===== src/rtl/native_arbiter.sv =====
// Round-robin arbiter sharing one native register port between two requesters.
// Optional read timeout: define NATIVE_ARBITER_TIMEOUT_EN.
module native_arbiter #(
    parameter int unsigned DATA_WIDTH     = 32,
    parameter int unsigned ADDR_WIDTH     = 32,
    parameter int unsigned TIMEOUT_CYCLES = 16
) (
    input  logic                  AXI_ACLK,
    input  logic                  AXI_ARESETN,
    input  logic                  REQ_0,
    input  logic                  REQ_1,
    input  logic                  WE_0,
    input  logic                  WE_1,
    input  logic [ADDR_WIDTH-1:0] ADDR_0,
    input  logic [ADDR_WIDTH-1:0] ADDR_1,
    input  logic [DATA_WIDTH-1:0] WDATA_0,
    input  logic [DATA_WIDTH-1:0] WDATA_1,
    output logic                  ACK_0,
    output logic                  ACK_1,
    output logic                  ERR_0,
    output logic                  ERR_1,
    output logic [DATA_WIDTH-1:0] RDATA_OUT,
    output logic                  WEN,
    output logic [ADDR_WIDTH-1:0] WADDR,
    output logic [DATA_WIDTH-1:0] WDATA,
    output logic                  REN,
    output logic [ADDR_WIDTH-1:0] RADDR,
    input  logic [DATA_WIDTH-1:0] RDATA,
    input  logic                  RVALID
);

    if (TIMEOUT_CYCLES < 1 || TIMEOUT_CYCLES > 255) begin : g_bad_timeout
        $error("TIMEOUT_CYCLES must be in 1..255");
    end

    typedef enum logic [1:0] {StIdle, StWrite, StRead, StDone} state_e;

    state_e                r_state;
    state_e                w_state_d;
    logic                  r_last;
    logic                  w_req_any;
    logic                  w_sel;
    logic                  w_sel_we;
    logic [ADDR_WIDTH-1:0] w_sel_addr;
    logic [DATA_WIDTH-1:0] w_sel_wdata;
    logic                  w_grant;
    logic                  w_rd_ok;
    logic                  w_timeout;
    logic                  w_done;

    logic                  r_wen;
    logic                  r_ren;
    logic                  r_ack_0;
    logic                  r_ack_1;
    logic [ADDR_WIDTH-1:0] r_waddr;
    logic [ADDR_WIDTH-1:0] r_raddr;
    logic [DATA_WIDTH-1:0] r_wdata;
    logic [DATA_WIDTH-1:0] r_rdata_out;

    logic                  w_wen_d;
    logic                  w_ren_d;
    logic                  w_ack_0_d;
    logic                  w_ack_1_d;
    logic [ADDR_WIDTH-1:0] w_waddr_d;
    logic [ADDR_WIDTH-1:0] w_raddr_d;
    logic [DATA_WIDTH-1:0] w_wdata_d;
    logic [DATA_WIDTH-1:0] w_rdata_out_d;

    // A sole requester always wins; on contention the one not granted last wins.
    assign w_req_any   = REQ_0 | REQ_1;
    assign w_sel       = (REQ_0 & REQ_1) ? ~r_last : REQ_1;
    assign w_sel_we    = w_sel ? WE_1 : WE_0;
    assign w_sel_addr  = w_sel ? ADDR_1 : ADDR_0;
    assign w_sel_wdata = w_sel ? WDATA_1 : WDATA_0;

    assign w_grant = (r_state == StIdle) && w_req_any;
    assign w_rd_ok = (r_state == StRead) && RVALID;
    assign w_done  = (r_state == StWrite) || w_rd_ok || w_timeout;

`ifdef NATIVE_ARBITER_TIMEOUT_EN
    localparam logic [7:0] TmoLast = 8'(TIMEOUT_CYCLES - 1);

    logic [7:0] r_tmo_cnt;
    logic       r_err_0;
    logic       r_err_1;

    // RVALID in the final READ cycle takes priority over the timeout.
    assign w_timeout = (r_state == StRead) && !RVALID && (r_tmo_cnt == TmoLast);

    always_ff @(posedge AXI_ACLK or negedge AXI_ARESETN) begin
        if (!AXI_ARESETN) begin
            r_tmo_cnt <= '0;
            r_err_0   <= 1'b0;
            r_err_1   <= 1'b0;
        end else begin
            if (r_state == StRead && !w_done) begin
                r_tmo_cnt <= r_tmo_cnt + 8'd1;
            end else begin
                r_tmo_cnt <= '0;
            end
            r_err_0 <= w_timeout & ~r_last;
            r_err_1 <= w_timeout & r_last;
        end
    end

    assign ERR_0 = r_err_0;
    assign ERR_1 = r_err_1;
`else
    assign w_timeout = 1'b0;
    assign ERR_0     = 1'b0;
    assign ERR_1     = 1'b0;
`endif

    always_ff @(posedge AXI_ACLK or negedge AXI_ARESETN) begin
        if (!AXI_ARESETN) begin
            r_state <= StIdle;
            r_last  <= 1'b1;
        end else begin
            r_state <= w_state_d;
            if (w_grant) begin
                r_last <= w_sel;
            end
        end
    end

    always_comb begin
        w_state_d = r_state;
        unique case (r_state)
            StIdle:  if (w_req_any) w_state_d = w_sel_we ? StWrite : StRead;
            StWrite: w_state_d = StDone;
            StRead:  if (w_done) w_state_d = StDone;
            StDone:  w_state_d = StIdle;
            default: w_state_d = StIdle;
        endcase
    end

    always_comb begin
        w_wen_d       = w_grant & w_sel_we;
        w_ren_d       = w_grant & ~w_sel_we;
        w_ack_0_d     = w_done & ~r_last;
        w_ack_1_d     = w_done & r_last;
        w_waddr_d     = r_waddr;
        w_wdata_d     = r_wdata;
        w_raddr_d     = r_raddr;
        w_rdata_out_d = r_rdata_out;
        if (w_wen_d) begin
            w_waddr_d = w_sel_addr;
            w_wdata_d = w_sel_wdata;
        end
        if (w_ren_d) begin
            w_raddr_d = w_sel_addr;
        end
        if (w_rd_ok) begin
            w_rdata_out_d = RDATA;
        end else if (w_timeout) begin
            w_rdata_out_d = '0;
        end
    end

    always_ff @(posedge AXI_ACLK or negedge AXI_ARESETN) begin
        if (!AXI_ARESETN) begin
            r_wen       <= 1'b0;
            r_ren       <= 1'b0;
            r_ack_0     <= 1'b0;
            r_ack_1     <= 1'b0;
            r_waddr     <= '0;
            r_wdata     <= '0;
            r_raddr     <= '0;
            r_rdata_out <= '0;
        end else begin
            r_wen       <= w_wen_d;
            r_ren       <= w_ren_d;
            r_ack_0     <= w_ack_0_d;
            r_ack_1     <= w_ack_1_d;
            r_waddr     <= w_waddr_d;
            r_wdata     <= w_wdata_d;
            r_raddr     <= w_raddr_d;
            r_rdata_out <= w_rdata_out_d;
        end
    end

    assign WEN       = r_wen;
    assign REN       = r_ren;
    assign ACK_0     = r_ack_0;
    assign ACK_1     = r_ack_1;
    assign WADDR     = r_waddr;
    assign WDATA     = r_wdata;
    assign RADDR     = r_raddr;
    assign RDATA_OUT = r_rdata_out;

endmodule


===== config.mk =====
export PLATFORM = asap7
export DESIGN_NAME = native_arbiter
export DESIGN_NICKNAME = d
export VERILOG_FILES = /design/src/rtl/native_arbiter.sv
export SDC_FILE = /design/constraint.sdc
export NUM_CORES = 1
export LEC_CHECK = 0
export BUFFER_PORTS_ARGS = -buffer_cell BUFx2_ASAP7_75t_R
export CORE_MARGIN = 2
export CORE_UTILIZATION = 30
export CORNER = BC
export CTS_BUF_LIST = BUFx8_ASAP7_75t_R BUFx16f_ASAP7_75t_R
export CTS_CLUSTER_DIAMETER = 10
export CTS_CLUSTER_SIZE = 40
export DETAILED_ROUTE_END_ITERATION = 10
export PLACE_DENSITY = 0.63
export SLEW_MARGIN = 20
export SYNTH_ARGS = -nofsm -noshare
export SYNTH_HDL_FRONTEND = slang
export SYNTH_SLANG_ARGS = --single-unit

===== constraint.sdc =====
# times in ps, capacitances in fF
create_clock -name AXI_ACLK -period 250 [get_ports AXI_ACLK]
set_input_delay 50 -clock AXI_ACLK [delete_from_list [all_inputs] [get_ports AXI_ACLK]]
set_output_delay 50 -clock AXI_ACLK [all_outputs]
set_load 1 [all_outputs]

===== asap7_excerpts/config.mk =====
# Excerpt of asap7/config.mk
# A value set with ?= is a default, which the design's own settings replace.
export DONT_USE_CELLS          = *x1p*_ASAP7* *xp*_ASAP7*
export DONT_USE_CELLS          += SDF* ICG*
export PLACE_DENSITY ?= 0.60
export MIN_ROUTING_LAYER       ?= M2
export MIN_CLK_ROUTING_LAYER   ?= M4
export MAX_ROUTING_LAYER       ?= M7

===== asap7_excerpts/tech.lef =====
# Excerpt of asap7/lef/asap7_tech_1x_201209.lef
LAYER M1
  TYPE ROUTING ;
  DIRECTION VERTICAL ;
  PITCH 0.036 ;
  WIDTH 0.018 ;
END M1
LAYER M2
  TYPE ROUTING ;
  DIRECTION HORIZONTAL ;
  WIDTH 0.018 ;
  PITCH 0.045 0.036 ;
END M2
LAYER M3
  TYPE ROUTING ;
  DIRECTION VERTICAL ;
  PITCH 0.036 ;
  WIDTH 0.018 ;
END M3
LAYER M4
  TYPE ROUTING ;
  DIRECTION HORIZONTAL ;
  PITCH 0.048 ;
  WIDTH 0.024 ;
END M4
LAYER M5
  TYPE ROUTING ;
  DIRECTION VERTICAL ;
  PITCH 0.048 ;
  WIDTH 0.024 ;
END M5
LAYER M6
  TYPE ROUTING ;
  DIRECTION HORIZONTAL ;
  PITCH 0.064 ;
  WIDTH 0.032 ;
END M6
LAYER M7
  TYPE ROUTING ;
  DIRECTION VERTICAL ;
  PITCH 0.064 ;
  WIDTH 0.032 ;
  TYPE ROUTING ;
  DIRECTION VERTICAL ;
END M7
# Excerpt of asap7/lef/asap7sc7p5t_28_R_1x_220121a.lef
SITE asap7sc7p5t
  CLASS CORE ;
  SIZE 0.054 BY 0.270 ;
END asap7sc7p5t

===== asap7_excerpts/setRC.tcl =====
# Excerpt of asap7/setRC.tcl
# Resistance in kohm and capacitance in fF, per um of wire. Final timing uses extracted values instead.
set_layer_rc -layer M2 -resistance 4.62311E-02 -capacitance 1.84542E-01
set_layer_rc -layer M3 -resistance 3.63251E-02 -capacitance 1.53955E-01
set_layer_rc -layer M4 -resistance 2.03083E-02 -capacitance 1.89434E-01
set_layer_rc -layer M5 -resistance 1.93005E-02 -capacitance 1.71593E-01
set_layer_rc -layer M6 -resistance 1.18619E-02 -capacitance 1.76146E-01
set_layer_rc -layer M7 -resistance 1.25311E-02 -capacitance 1.47030E-01
set_wire_rc -signal -resistance 3.23151E-02 -capacitance 1.73323E-01
set_wire_rc -clock -resistance 5.13971E-02 -capacitance 1.44549E-01

===== asap7_excerpts/cells.lib =====
/* An excerpt, not the whole library; the values are those that the flow read. Cells: for some kinds
   of gate, the type with the most instances after synthesis of run 1. Some cells of the worst setup
   path after layout of run 1 are included. Delay tables are given for some arcs of that path. Where
   several tables fit an arc's edges, the slowest sets its delay; tables that set no delay on this
   path are left out. Units and nominal conditions, the same in each file, are given once. Other
   cells, attributes and tables are omitted. */
/* asap7/lib/NLDM/asap7sc7p5t_INVBUF_RVT_FF_nldm_220122.lib.gz */
library (asap7sc7p5t_INVBUF_RVT_FF_nldm_211120) {
  delay_model : table_lookup;
  capacitive_load_unit (1,ff);
  leakage_power_unit : "1pW";
  time_unit : "1ps";
  voltage_unit : "1V";
  input_threshold_pct_fall : 50;
  input_threshold_pct_rise : 50;
  nom_temperature : 0;
  nom_voltage : 0.77;
  output_threshold_pct_fall : 50;
  output_threshold_pct_rise : 50;
  slew_lower_threshold_pct_fall : 10;
  slew_lower_threshold_pct_rise : 10;
  slew_upper_threshold_pct_fall : 90;
  slew_upper_threshold_pct_rise : 90;
  operating_conditions (PVT_0P77V_0C) {
    process : 1;
    temperature : 0;
    voltage : 0.77;
  }
  lu_table_template (delay_template_7x7_x1) {
    variable_1 : input_net_transition;
    variable_2 : total_output_net_capacitance;
  }
  cell (INVx1_ASAP7_75t_R) {
    area : 0.04374;
    leakage_power () {
      value : 32.6162;
    }
    pin (Y) {
      direction : output;
      function : "!A";
      max_capacitance : 46.08;
    }
    pin (A) {
      direction : input;
      capacitance : 0.683716;
    }
  }
  cell (INVx5_ASAP7_75t_R) {
    area : 0.10206;
    pin (Y) {
      direction : output;
      function : "!A";
      max_capacitance : 184.32;
      timing () {
        related_pin : "A";
        timing_sense : negative_unate;
        timing_type : combinational;
        cell_fall (delay_template_7x7_x1) {
          index_1 ("5, 10, 20, 40, 80, 160, 320");
          index_2 ("2.88, 5.76, 11.52, 23.04, 46.08, 92.16, 184.32");
          values ( \
            "4.2963, 5.71274, 8.4638, 13.9009, 24.7266, 46.3062, 89.5788", \
            "5.29277, 7.09776, 9.98421, 15.3838, 26.2442, 47.8153, 91.0923", \
            "6.59726, 9.01964, 12.7441, 18.609, 29.4191, 51.0346, 94.1429", \
            "8.20061, 11.4463, 16.4159, 24.1455, 35.9509, 57.5018, 100.536", \
            "10.0308, 14.3484, 21.0467, 31.2758, 46.7958, 70.3923, 113.808", \
            "11.8806, 17.6703, 26.6137, 40.3296, 61.1463, 92.1672, 139.782", \
            "12.97, 20.6171, 32.727, 51.0755, 79, 120.344, 182.372" \
          );
        }
      }
    }
    pin (A) {
      direction : input;
      capacitance : 3.22842;
    }
  }
}
/* asap7/lib/NLDM/asap7sc7p5t_OA_RVT_FF_nldm_211120.lib.gz */
library (asap7sc7p5t_OA_RVT_FF_nldm_211120) {
  lu_table_template (delay_template_7x7_x1) {
    variable_1 : input_net_transition;
    variable_2 : total_output_net_capacitance;
  }
  cell (OA211x2_ASAP7_75t_R) {
    area : 0.11664;
    leakage_power () {
      value : 109.87;
    }
    pin (Y) {
      direction : output;
      function : "(A1 * B * C) + (A2 * B * C)";
      max_capacitance : 92.16;
      timing () {
        related_pin : "B";
        timing_sense : positive_unate;
        timing_type : combinational;
        when : "(A1 * A2 * C)";
        cell_fall (delay_template_7x7_x1) {
          index_1 ("5, 10, 20, 40, 80, 160, 320");
          index_2 ("1.44, 2.88, 5.76, 11.52, 23.04, 46.08, 92.16");
          values ( \
            "25.5709, 28.4498, 33.0229, 40.6906, 54.6497, 81.6411, 135.344", \
            "27.1545, 30.0301, 34.6137, 42.2793, 56.2518, 83.2508, 136.919", \
            "30.2822, 33.1619, 37.7473, 45.4664, 59.4371, 86.4662, 140.152", \
            "37.2423, 40.0897, 44.6696, 52.339, 66.1468, 93.1346, 146.809", \
            "48.6831, 51.7503, 56.5542, 64.3494, 78.3568, 105.297, 158.872", \
            "65.2794, 68.6959, 73.9071, 82.1731, 96.3258, 123.216, 176.919", \
            "90.0987, 93.9446, 99.7867, 108.586, 123.282, 150.49, 204.032" \
          );
        }
      }
    }
    pin (A1) {
      direction : input;
      capacitance : 0.541166;
    }
    pin (A2) {
      direction : input;
      capacitance : 0.570419;
    }
    pin (B) {
      direction : input;
      capacitance : 0.437017;
    }
    pin (C) {
      direction : input;
      capacitance : 0.447261;
    }
  }
}
/* asap7/lib/NLDM/asap7sc7p5t_SIMPLE_RVT_FF_nldm_211120.lib.gz */
library (asap7sc7p5t_SIMPLE_RVT_FF_nldm_250407) {
  cell (NAND2x1_ASAP7_75t_R) {
    area : 0.08748;
    cell_leakage_power : 73.0228;
    leakage_power () {
      value : 73.0228;
    }
    pin (Y) {
      direction : output;
      function : "(!A) + (!B)";
      max_capacitance : 46.08;
    }
    pin (A) {
      direction : input;
      capacitance : 1.07898;
    }
    pin (B) {
      direction : input;
      capacitance : 1.08055;
    }
  }
}
/* asap7/lib/NLDM/asap7sc7p5t_SEQ_RVT_FF_nldm_220123.lib */
library (asap7sc7p5t_SEQ_RVT_FF_nldm_220123) {
  cell (DFFASRHQNx1_ASAP7_75t_R) {
    area : 0.37908;
    leakage_power () {
      value : 190.671;
    }
    pin (QN) {
      direction : output;
      function : "IQN";
      max_capacitance : 46.08;
    }
    pin (CLK) {
      direction : input;
      capacitance : 0.503152;
    }
    pin (D) {
      direction : input;
      capacitance : 0.623429;
    }
    pin (RESETN) {
      direction : input;
      capacitance : 0.802909;
    }
    pin (SETN) {
      direction : input;
      capacitance : 1.16446;
    }
    ff (IQN,IQNN) {
      clear : "!SETN";
      clocked_on : "CLK";
      next_state : "!D";
      preset : "!RESETN";
    }
  }
}

=== Cells and area after synthesis of run 1, for the excerpt's cell types ===
{| class="wikitable"
|+ Cells by type
! cell type !! count !! area (um^2)
|-
| INVx1 || 170 || 7.436
|-
| DFFASRHQNx1 || 135 || 51.176
|-
| OA211x2 || 97 || 11.314
|-
| NAND2x1 || 97 || 8.486
|-
| other types (22) || 234 || 25.005
|-
| all cells || 733 || 103.416
|}

=== Worst setup path after layout of run 1, arc by arc ===
Loads are pin plus wire capacitance. Wire resistance can move a delay away from a plain table lookup.

* Path type: register -> register
* Launch clock arrival: 58.3 ps

{| class="wikitable"
|+ Arc by arc
! cell type !! arc !! edges !! input wire delay (ps) !! slew at the input (ps) !! fanout !! load (fF) !! arc delay (ps) !! arrival at the output (ps)
|-
| DFFASRHQNx1 || CLK to QN || rise to fall || 0.0 || 10.8 || 5 || 3.85 || 51.7 || 110.0
|-
| INVx1 || A to Y || fall to rise || 0.1 || 32.6 || 3 || 1.80 || 15.3 || 125.4
|-
| AO21x2 || A1 to Y || rise to rise || 0.1 || 19.0 || 2 || 2.09 || 18.6 || 144.0
|-
| AO21x2 || A2 to Y || rise to rise || 0.1 || 10.7 || 2 || 2.06 || 17.8 || 161.9
|-
| OR2x2 || A to Y || rise to rise || 0.1 || 10.4 || 10 || 14.91 || 31.5 || 193.5
|-
| INVx5 || A to Y || rise to fall || 4.7 || 53.6 || 33 || 22.04 || 20.3 || 218.5
|-
| OA211x2 || B to Y || fall to fall || 11.4 || 54.5 || 1 || 1.25 || 41.0 || 270.9
|-
| AOI21x1 || B to Y || fall to rise || 0.0 || 11.7 || 1 || 0.71 || 9.4 || 280.4
|}

* Data arrival time: 280.4 ps
* Data required time: 290.9 ps
* Path slack: 10.5 ps

==> results.cfg, run 1 <==
[timing]
rsz0062_at_grt = no
hold_viol_final = 1
timing.final.crit_period_ps = 239
finalCritPeriodShare_pct = 95.8
tightest_slew_ps = 160
fmax_mhz = 4180
drv_slew = 0
finalSetupViolCount = 0
relSlewSlack_pct = 50.1
tns_ps = 0
hold_slack_ps = -0.334
fin_skew_ps = 5.74

[drt]
wl_um = 3170
wl_per_cell_um = 2.39
via_per_inst = 6.40
first_pass_iters = 4
vias = 8480
drtIter0Drc = 181
drc = 0
antenna_left = 0

[worst_setup_path]
crit_fanout = 33
arrival_ps = 280
r2r_setup_slack_ps = 11
path_buf_inv = 2
crit_required_ps = 291
cp_common_cell = AO21x2
cp-start-kind = register
end_kind = register
crit_chain = INVx1 -> AO21x2 -> AO21x2 -> OR2x2 -> INVx5 -> OA211x2 -> AOI21x1
cp_slowest_cell = DFFASRHQNx1
cp_top_family = compound AO/OA/AOI/OAI gates
max_stage_delay_ps = 52
path_class = reg2reg

[floorplanning]
core_area_um2 = 339
die_x_um = 22.6
fp-row-count = 68
die_area_um2 = 509
start_util_pct = 30.5
num_io_pins = 301
die_h_um = 22.6

[outcome]
outcome = complete, but fails checks
violations = hold timing

[logic_synthesis]
yosysSeqAreaShare_pct = 49.5
synth_area_um2 = 103
synth.avg_cell_area_um2 = 0.141
syn-instance-count = 733
synth-async-reset-ratio_pct = 100
synth_ff_type = DFFASRHQNx1
ys_types = 26
yosys_register_bits = 135
synth-warning-count = 1

[placed_design]
place.gp.congestion = 0.567
io_buffers = 298
hpwlAfterDp_um = 2360

[power]
power.leakage_nw = 71.3
p_int_mw = 2.91
swShare_pct = 35.5
combPwrFrac_pct = 41.2
p_sw_mw = 1.60
p_seq_share_pct = 34.5
p_per_area_nw_per_um2 = 31700
p_clk_share_pct = 24.3
peakVddDrop_mv = 8.78

[job]
cap_violations = 0

[global_routing]
grt_max_degree = 67
grtUsageTotal_pct = 7.34
grt_first_pass_wirelength_um = 4660
gr-total-overflow = 0
grt_pass1_vias = 7902

[hold_path]
hp-class = in2async

[layout]
n_fill_cell = 1724
syn_to_final_growth_pct = 37.6
antenna_cells = 0
layout_commonest_cell = BUFx2
finalNetCount = 1343
drive_gt1_share_pct = 45.8
layout_common_cells = BUFx2, INVx1, DFFASRHQNx1, TIEHIx1

[clocking]
clockBufferDepth = 2
clk_latency_ps = 60
post-cts-setup-buffers = 0
cts_tree = done
numCtsBuffers = 17
cts_sinks = 135
clockRootBuffer = BUFx8
cts.clk_slew.worst_paths_ps = 11
htreeDepth = 4
[logic make-up after synthesis]
group,Yosys count,synth area share [%]
buffers and inverters,223,11.4
DFF,135,49.5
and+or+nand+nor,138,11.7
other,2,0.0846
xor gates and xnor gates,1,0.155
AOI/OAI and AO/OA,234,27.2
[state kept, by name, indices dropped and copies added (netlist names)]
name	cells
ACK_0	1
r_last	1
WEN	1
ACK_1	1
WDATA	32
REN	1
RADDR	32
r_state	2
RDATA_OUT	32
WADDR	32
[metrics by stage]
step	std cells	utilization (%)	setup WS (ps)	power, mW	instance area [µm²]
floorplan	868	-	51.7	2.78	109
global placement	1270	39.3	13.6	3.42	133
detailed placement	1270	39.3	11.3	3.44	133
CTS	1325	42.0	15.5	4.55	142
global route	1325	42.0	2.39	4.70	142
finish	1325	42.0	10.5	4.52	142
[Yosys cell counts (2+ instances only)]
master	n	area, µm²
AND2x2	4	0.350
BUFx6f	3	0.437
BUFx2	39	2.84
AO21x1	36	3.15
NAND2x1	97	8.49
BUFx3	8	0.700
OA22x2	64	9.33
DFFASRHQNx1	135	51.2
NOR2x1	33	2.89
OA211x2	97	11.3
OAI21x1	2	0.233
INVx1	170	7.44
AOI21x1	32	3.73
[per-layer routing]
metal | vias up | routed length [µm] | global-route usage [%]
M1 | 3135 | - | -
M2 | 4536 | 1190 | 15.6
M3 | 655 | 1300 | 12.7
M4 | 154 | 452 | 4.81
M5 | 0 | 229 | 3.46
M6 | 0 | 0 | 0
M7 | - | 0 | 0
[path summary, 6_finish.rpt]
path	start	endpoint	depth (start not counted)
max	r_last	RADDR[27]	7
min	AXI_ARESETN	RADDR[9]	1
max reg2reg	r_last	RADDR[27]	7
min reg2reg	RADDR[30]	RADDR[30]	1
max in group asynchronous	AXI_ARESETN	RADDR[14]	2
min in group AXI_ACLK	RDATA[18]	RDATA_OUT[18]	2
[cell type report]
class	instances	area (µm²)	share of cell area, %
clock buffers	17	5.31	3.73
clock inverters	15	2.07	1.45
inverters	172	7.60	5.34
multi-input cells	373	40.4	28.4
flip-flops and latches	135	51.2	36.0
well taps	136	3.97	2.79
tie cells	137	5.99	4.21
repair buffers	340	25.8	18.2
[worst reg2reg max path: stages (launching register included)]
cell and delay [ps]:
DFFASRHQNx1 52, INVx1 15, AO21x2 19, AO21x2 18, OR2x2 32, INVx5 25, OA211x2 52, AOI21x1 9
[timing repair]
item	4_1_cts	5_1_grt
setup endpoints to repair	0	3
hold buffers	23	0
gates resized for setup	0	1
hold endpoints to repair	23	0
[power groups by stage]
stage / Clock [mW] / Combinational [mW] / Sequential (mW)
floorplan: 0 / 1.25 / 1.54
global placement: 0 / 1.85 / 1.57
detailed placement: 0 / 1.87 / 1.57
CTS: 1.11 / 1.88 / 1.56
global route: 1.14 / 1.98 / 1.58
finish: 1.10 / 1.86 / 1.56
(Power assumes the default switching activity.)
==> run 2: changes to the inputs <==
CORE_ASPECT_RATIO = 0.75   (was not set)
==> run 2 against run 1 <==
The run now ends clean. Design area down 1.2%. Routed wire length up 1.4%. Sequential power about the same. Largest power group unchanged. Highest routed layer unchanged.
==> results.cfg, run 2 (same netlist as run 1, synthesis figures left out) <==
[floorplanning]
start_util_pct = 30.9
num_io_pins = 301
fp-row-count = 58
die_x_um = 25.4
core_area_um2 = 335
die_area_um2 = 511
die_h_um = 20.1

[power]
p_per_area_nw_per_um2 = 31900
power.leakage_nw = 71.1
peakVddDrop_mv = 8.23

[worst_setup_path]
r2r_setup_slack_ps = 29
crit_start = r_state[1]
arrival_ps = 264
end_kind = register
crit_fanout = 65
endpoint = WDATA[16]
rr_worst_depth = 5
rr_endpoint = WDATA[16]
crit_required_ps = 294
reg2reg_from = r_state[1]
cp-start-kind = register
path_class = reg2reg

[drt]
first_pass_iters = 4
dr_wl_m4_um = 554
wl_m2_um = 1170
vias = 8470
drtIter0Drc = 153
wl_m3_um = 1220
antenna_left = 0
wl_um = 3210
via_per_inst = 6.54
highest_layer = M5
drc = 0
wl_per_cell_um = 2.48

[global_routing]
grt_pass1_vias = 7900
gr-total-overflow = 0
grt_max_degree = 67
grtUsageTotal_pct = 7.35
grt_first_pass_wirelength_um = 4710

[clocking]
clockRootBuffer = BUFx8
htreeDepth = 4
cts.clk_slew.worst_paths_ps = 11
clk_latency_ps = 58
clockBufferDepth = 2
cts_sinks = 135
cts_tree = done
postCtsResizedCells = 0
numCtsBuffers = 17
post-cts-setup-buffers = 0

[job]
cap_violations = 0

[placed_design]
io_buffers = 298
hpwlAfterDp_um = 2410
place_inst = 1250
place.gp.congestion = 0.569
dpl_cell_area_um2 = 133

[outcome]
outcome = completed

[timing]
fmax_mhz = 4530
hold_slack_ps = 3.00
drv_slew = 0
finalCritPeriodShare_pct = 88.3
relSlewSlack_pct = 57.0
hold_viol_final = 0
finalSetupViolCount = 0
fin_skew_ps = 4.42
timing.final.crit_period_ps = 221
rsz0062_at_grt = no
tns_ps = 0
tightest_slew_ps = 138

[layout]
antenna_cells = 0
layout_commonest_cell = BUFx2
final_cells = 1295
finalNetCount = 1333
layout_common_cells = BUFx2, INVx1, DFFASRHQNx1, TIEHIx1
final_util_pct = 42.0
syn_to_final_growth_pct = 36.0
drive_gt1_share_pct = 45.3
final_area_um2 = 141

[hold_path]
hp-class = in2reg
-- run 2: layer usage --
layer	track usage, %	vias to the layer above
M1	-	3115
M2	15.8	4535
M3	11.3	645
M4	6.04	175
M5	3.94	0
M6	0	0
M7	0	-
-- run 2: how the worst min path moves through the flow --
stage / start / to / slack [ps] / cells past startpoint
after floorplan: AXI_ARESETN / r_last / 24 / 0
after global placement: RADDR[10] / RADDR[10] / 39 / 1
after detailed placement: RADDR[29] / RADDR[29] / 39 / 1
after CTS: RDATA[24] / RDATA_OUT[24] / 0.06 / 2
after global routing: RDATA[7] / RDATA_OUT[7] / 0.1 / 2
final: RDATA[7] / RDATA_OUT[7] / 3 / 2
-- run 2: power by group --
part           internal [mW]  total (mW)  switching (mW)  leakage (nW)
registers               1.28        1.56           0.280          15.2
logic                  0.989        1.87           0.878          49.6
clock network          0.643        1.07           0.422          6.30
total                   2.91        4.49            1.58          71.1
-- run 2: timing repair --
action,in CTS,in global routing
hold buffers,4,9
endpoints found under the setup margin,0,0
endpoints found under the hold margin,4,11
-- run 2: layout make-up --
class	count	area, µm²
tie cells	137	5.99
clock buffers	17	5.31
well taps	116	3.38
fillers	1681	194
inverters	172	7.58
multi-input cells	373	40.4
flip-flops and latches	135	51.2
repair buffers	330	25.3
clock inverters	15	1.47
-- run 2: through the flow --
stage,setup slack [ps],total power [mW]
after floorplan,51.7,2.78
after global placement,35.4,3.43
after detailed placement,33.5,3.45
after CTS,38.7,4.53
after global routing,21.0,4.69
final,29.3,4.49
-- run 2: worst max-delay path, cell delays in order (launching register included) --
cell	delay, ps
DFFASRHQNx1	55
AND2x2	22
OAI21x1	14
BUFx24	25
NAND2x1	23
OA211x2	22
==> run 3: changes to the inputs <==
CTS_CLUSTER_SIZE = 16   (was 40)
SETUP_SLACK_MARGIN = 40.0   (was not set)
==> run 3 against run 2 <==
Register-to-register slack gained 10 ps. Critical path type unchanged. Largest cell class unchanged. Worst setup slack gained 10 ps. Clock power is essentially flat. Utilization grew 0.73 points.
==> results.cfg, run 3 (same netlist as run 1, synthesis figures left out) <==
[outcome]
outcome = completed

[hold_path]
hp-class = in2reg
hp-start = RDATA[7]

[power]
p_sw_mw = 1.62
peakVddDrop_mv = 8.27
p_seq_share_pct = 34.1
power.leakage_nw = 74.4
p_per_area_nw_per_um2 = 32100
finalPower_mw = 4.60
p_clk_share_pct = 23.2
combPwrFrac_pct = 42.8
p_int_mw = 2.97
swShare_pct = 35.3

[worst_setup_path]
rr_worst_depth = 6
cp-start-kind = register
crit_fanout = 29
reg2reg_from = r_last
r2r_setup_slack_ps = 39
rr_endpoint = WDATA[18]
crit_start = r_last
path_class = reg2reg
cp_slowest_cell = DFFASRHQNx1
crit_required_ps = 303
crit_chain = BUFx3 -> OAI21x1 -> OR4x1 -> BUFx4f -> OA22x2 -> OA211x2
max_stage_delay_ps = 48
endpoint = WDATA[18]
arrival_ps = 263
end_kind = register

[clocking]
numCtsBuffers = 17
clockBufferDepth = 2
htreeDepth = 4
clockRootBuffer = BUFx8
cts_tree = done
clk_latency_ps = 58
cts_sinks = 135
cts.clk_slew.worst_paths_ps = 11

[drt]
vias = 8579
via_per_inst = 6.57
antenna_left = 0
wl_um = 3280
wl_per_cell_um = 2.51
first_pass_iters = 4
drc = 0
drtIter0Drc = 180

[floorplanning]
fp-row-count = 58
die_area_um2 = 511
die_h_um = 20.1
die_x_um = 25.4
num_io_pins = 301
start_util_pct = 30.9
core_area_um2 = 335

[layout]
layout_commonest_cell = BUFx2
antenna_cells = 0
drive_gt1_share_pct = 46.8
layout_common_cells = BUFx2, INVx1, DFFASRHQNx1, TIEHIx1, OA211x2
finalNetCount = 1343
syn_to_final_growth_pct = 38.3

[timing]
fin_skew_ps = 4.13
tns_ps = 0
relSlewSlack_pct = 66.9
finalCritPeriodShare_pct = 84.2
finalSetupViolCount = 0
timing.final.crit_period_ps = 211
hold_viol_final = 0
fmax_mhz = 4750
rsz0062_at_grt = yes
drv_slew = 0
tightest_slew_ps = 106

[global_routing]
gr-total-overflow = 0
grtUsageTotal_pct = 7.36
grt_first_pass_wirelength_um = 4720
grt_pass1_vias = 7907
grt_max_degree = 67

[placed_design]
place.gp.congestion = 0.569
hpwlAfterDp_um = 2410
io_buffers = 298

[job]
cap_violations = 0
[run 3: worst min path at each step]
stage	end	slack, ps	cells after the start
after floorplan	r_last	24	0
after global placement	RADDR[10]	39	1
after detailed placement	RADDR[29]	39	1
after CTS	RDATA_OUT[24]	0.06	2
after global routing	RDATA_OUT[7]	0.1	2
final	RDATA_OUT[7]	3	2
[run 3: critical path, delay by kind of cell (launching register included)]
| family | cells | cell delay, ps |
|---|---|---|
| and+or+nand+nor | 1 | 33 |
| DFF | 1 | 48 |
| AOI/OAI and AO/OA | 3 | 63 |
| buffers and inverters | 2 | 41 |
[run 3: layer usage]
layer	share of wire [%]	up-vias	routed length [µm]	GRT usage (%)
M1	-	3135	-	-
M5	8.4	0	277	3.94
M4	17	177	567	6.04
M3	38	657	1250	11.3
M2	36	4610	1190	15.8
M7	0	-	0	0
M6	0	0	0	0
[run 3: power groups by stage]
| stage | Combinational [mW] | Clock (mW) | Sequential, mW |
|---|---|---|---|
| 3_3_place_gp | 1.86 | 0 | 1.57 |
| 6_report | 1.97 | 1.07 | 1.57 |
| 5_1_grt | 2.09 | 1.11 | 1.59 |
| 2_1_floorplan | 1.25 | 0 | 1.54 |
| 3_5_place_dp | 1.88 | 0 | 1.57 |
| 4_1_cts | 1.89 | 1.08 | 1.56 |
[run 3: per-stage QoR]
step / hold slack, ps / cells / setup WS (ps) / instance area [µm²] / util, %
2_1_floorplan: 24.2 / 868 / 51.7 / 109 / -
3_3_place_gp: 39.2 / 1250 / 35.4 / 133 / 39.7
3_5_place_dp: 39.4 / 1250 / 33.5 / 133 / 39.7
4_1_cts: 0.0576 / 1287 / 40.3 / 140 / 41.8
5_1_grt: 0.146 / 1305 / 38.3 / 143 / 42.7
6_report: 2.99 / 1305 / 39.5 / 143 / 42.7
[run 3: cell type report]
cell class                      count  area [µm²]
Timing Repair Buffer              339        26.9
Sequential cell                   135        51.2
Multi-Input combinational cell    373        41.1
Clock inverter                     15        1.47
Tap cell                          116        3.38
Fill cell                        1685         192
Inverter                          172        7.64
Tie cell                          137        5.99
Clock buffer                       17        5.31
Timing Repair inverter              1      0.0875
[run 3: what timing repair did]
action                                  4_1_cts  5_1_grt
gates resized for setup                       0       25
setup buffers                                 1        6
pin swaps                                     0       33
hold buffers                                  4        9
gates cloned                                  0        3
endpoints found under the hold margin         4       11
endpoints found under the setup margin       17       77
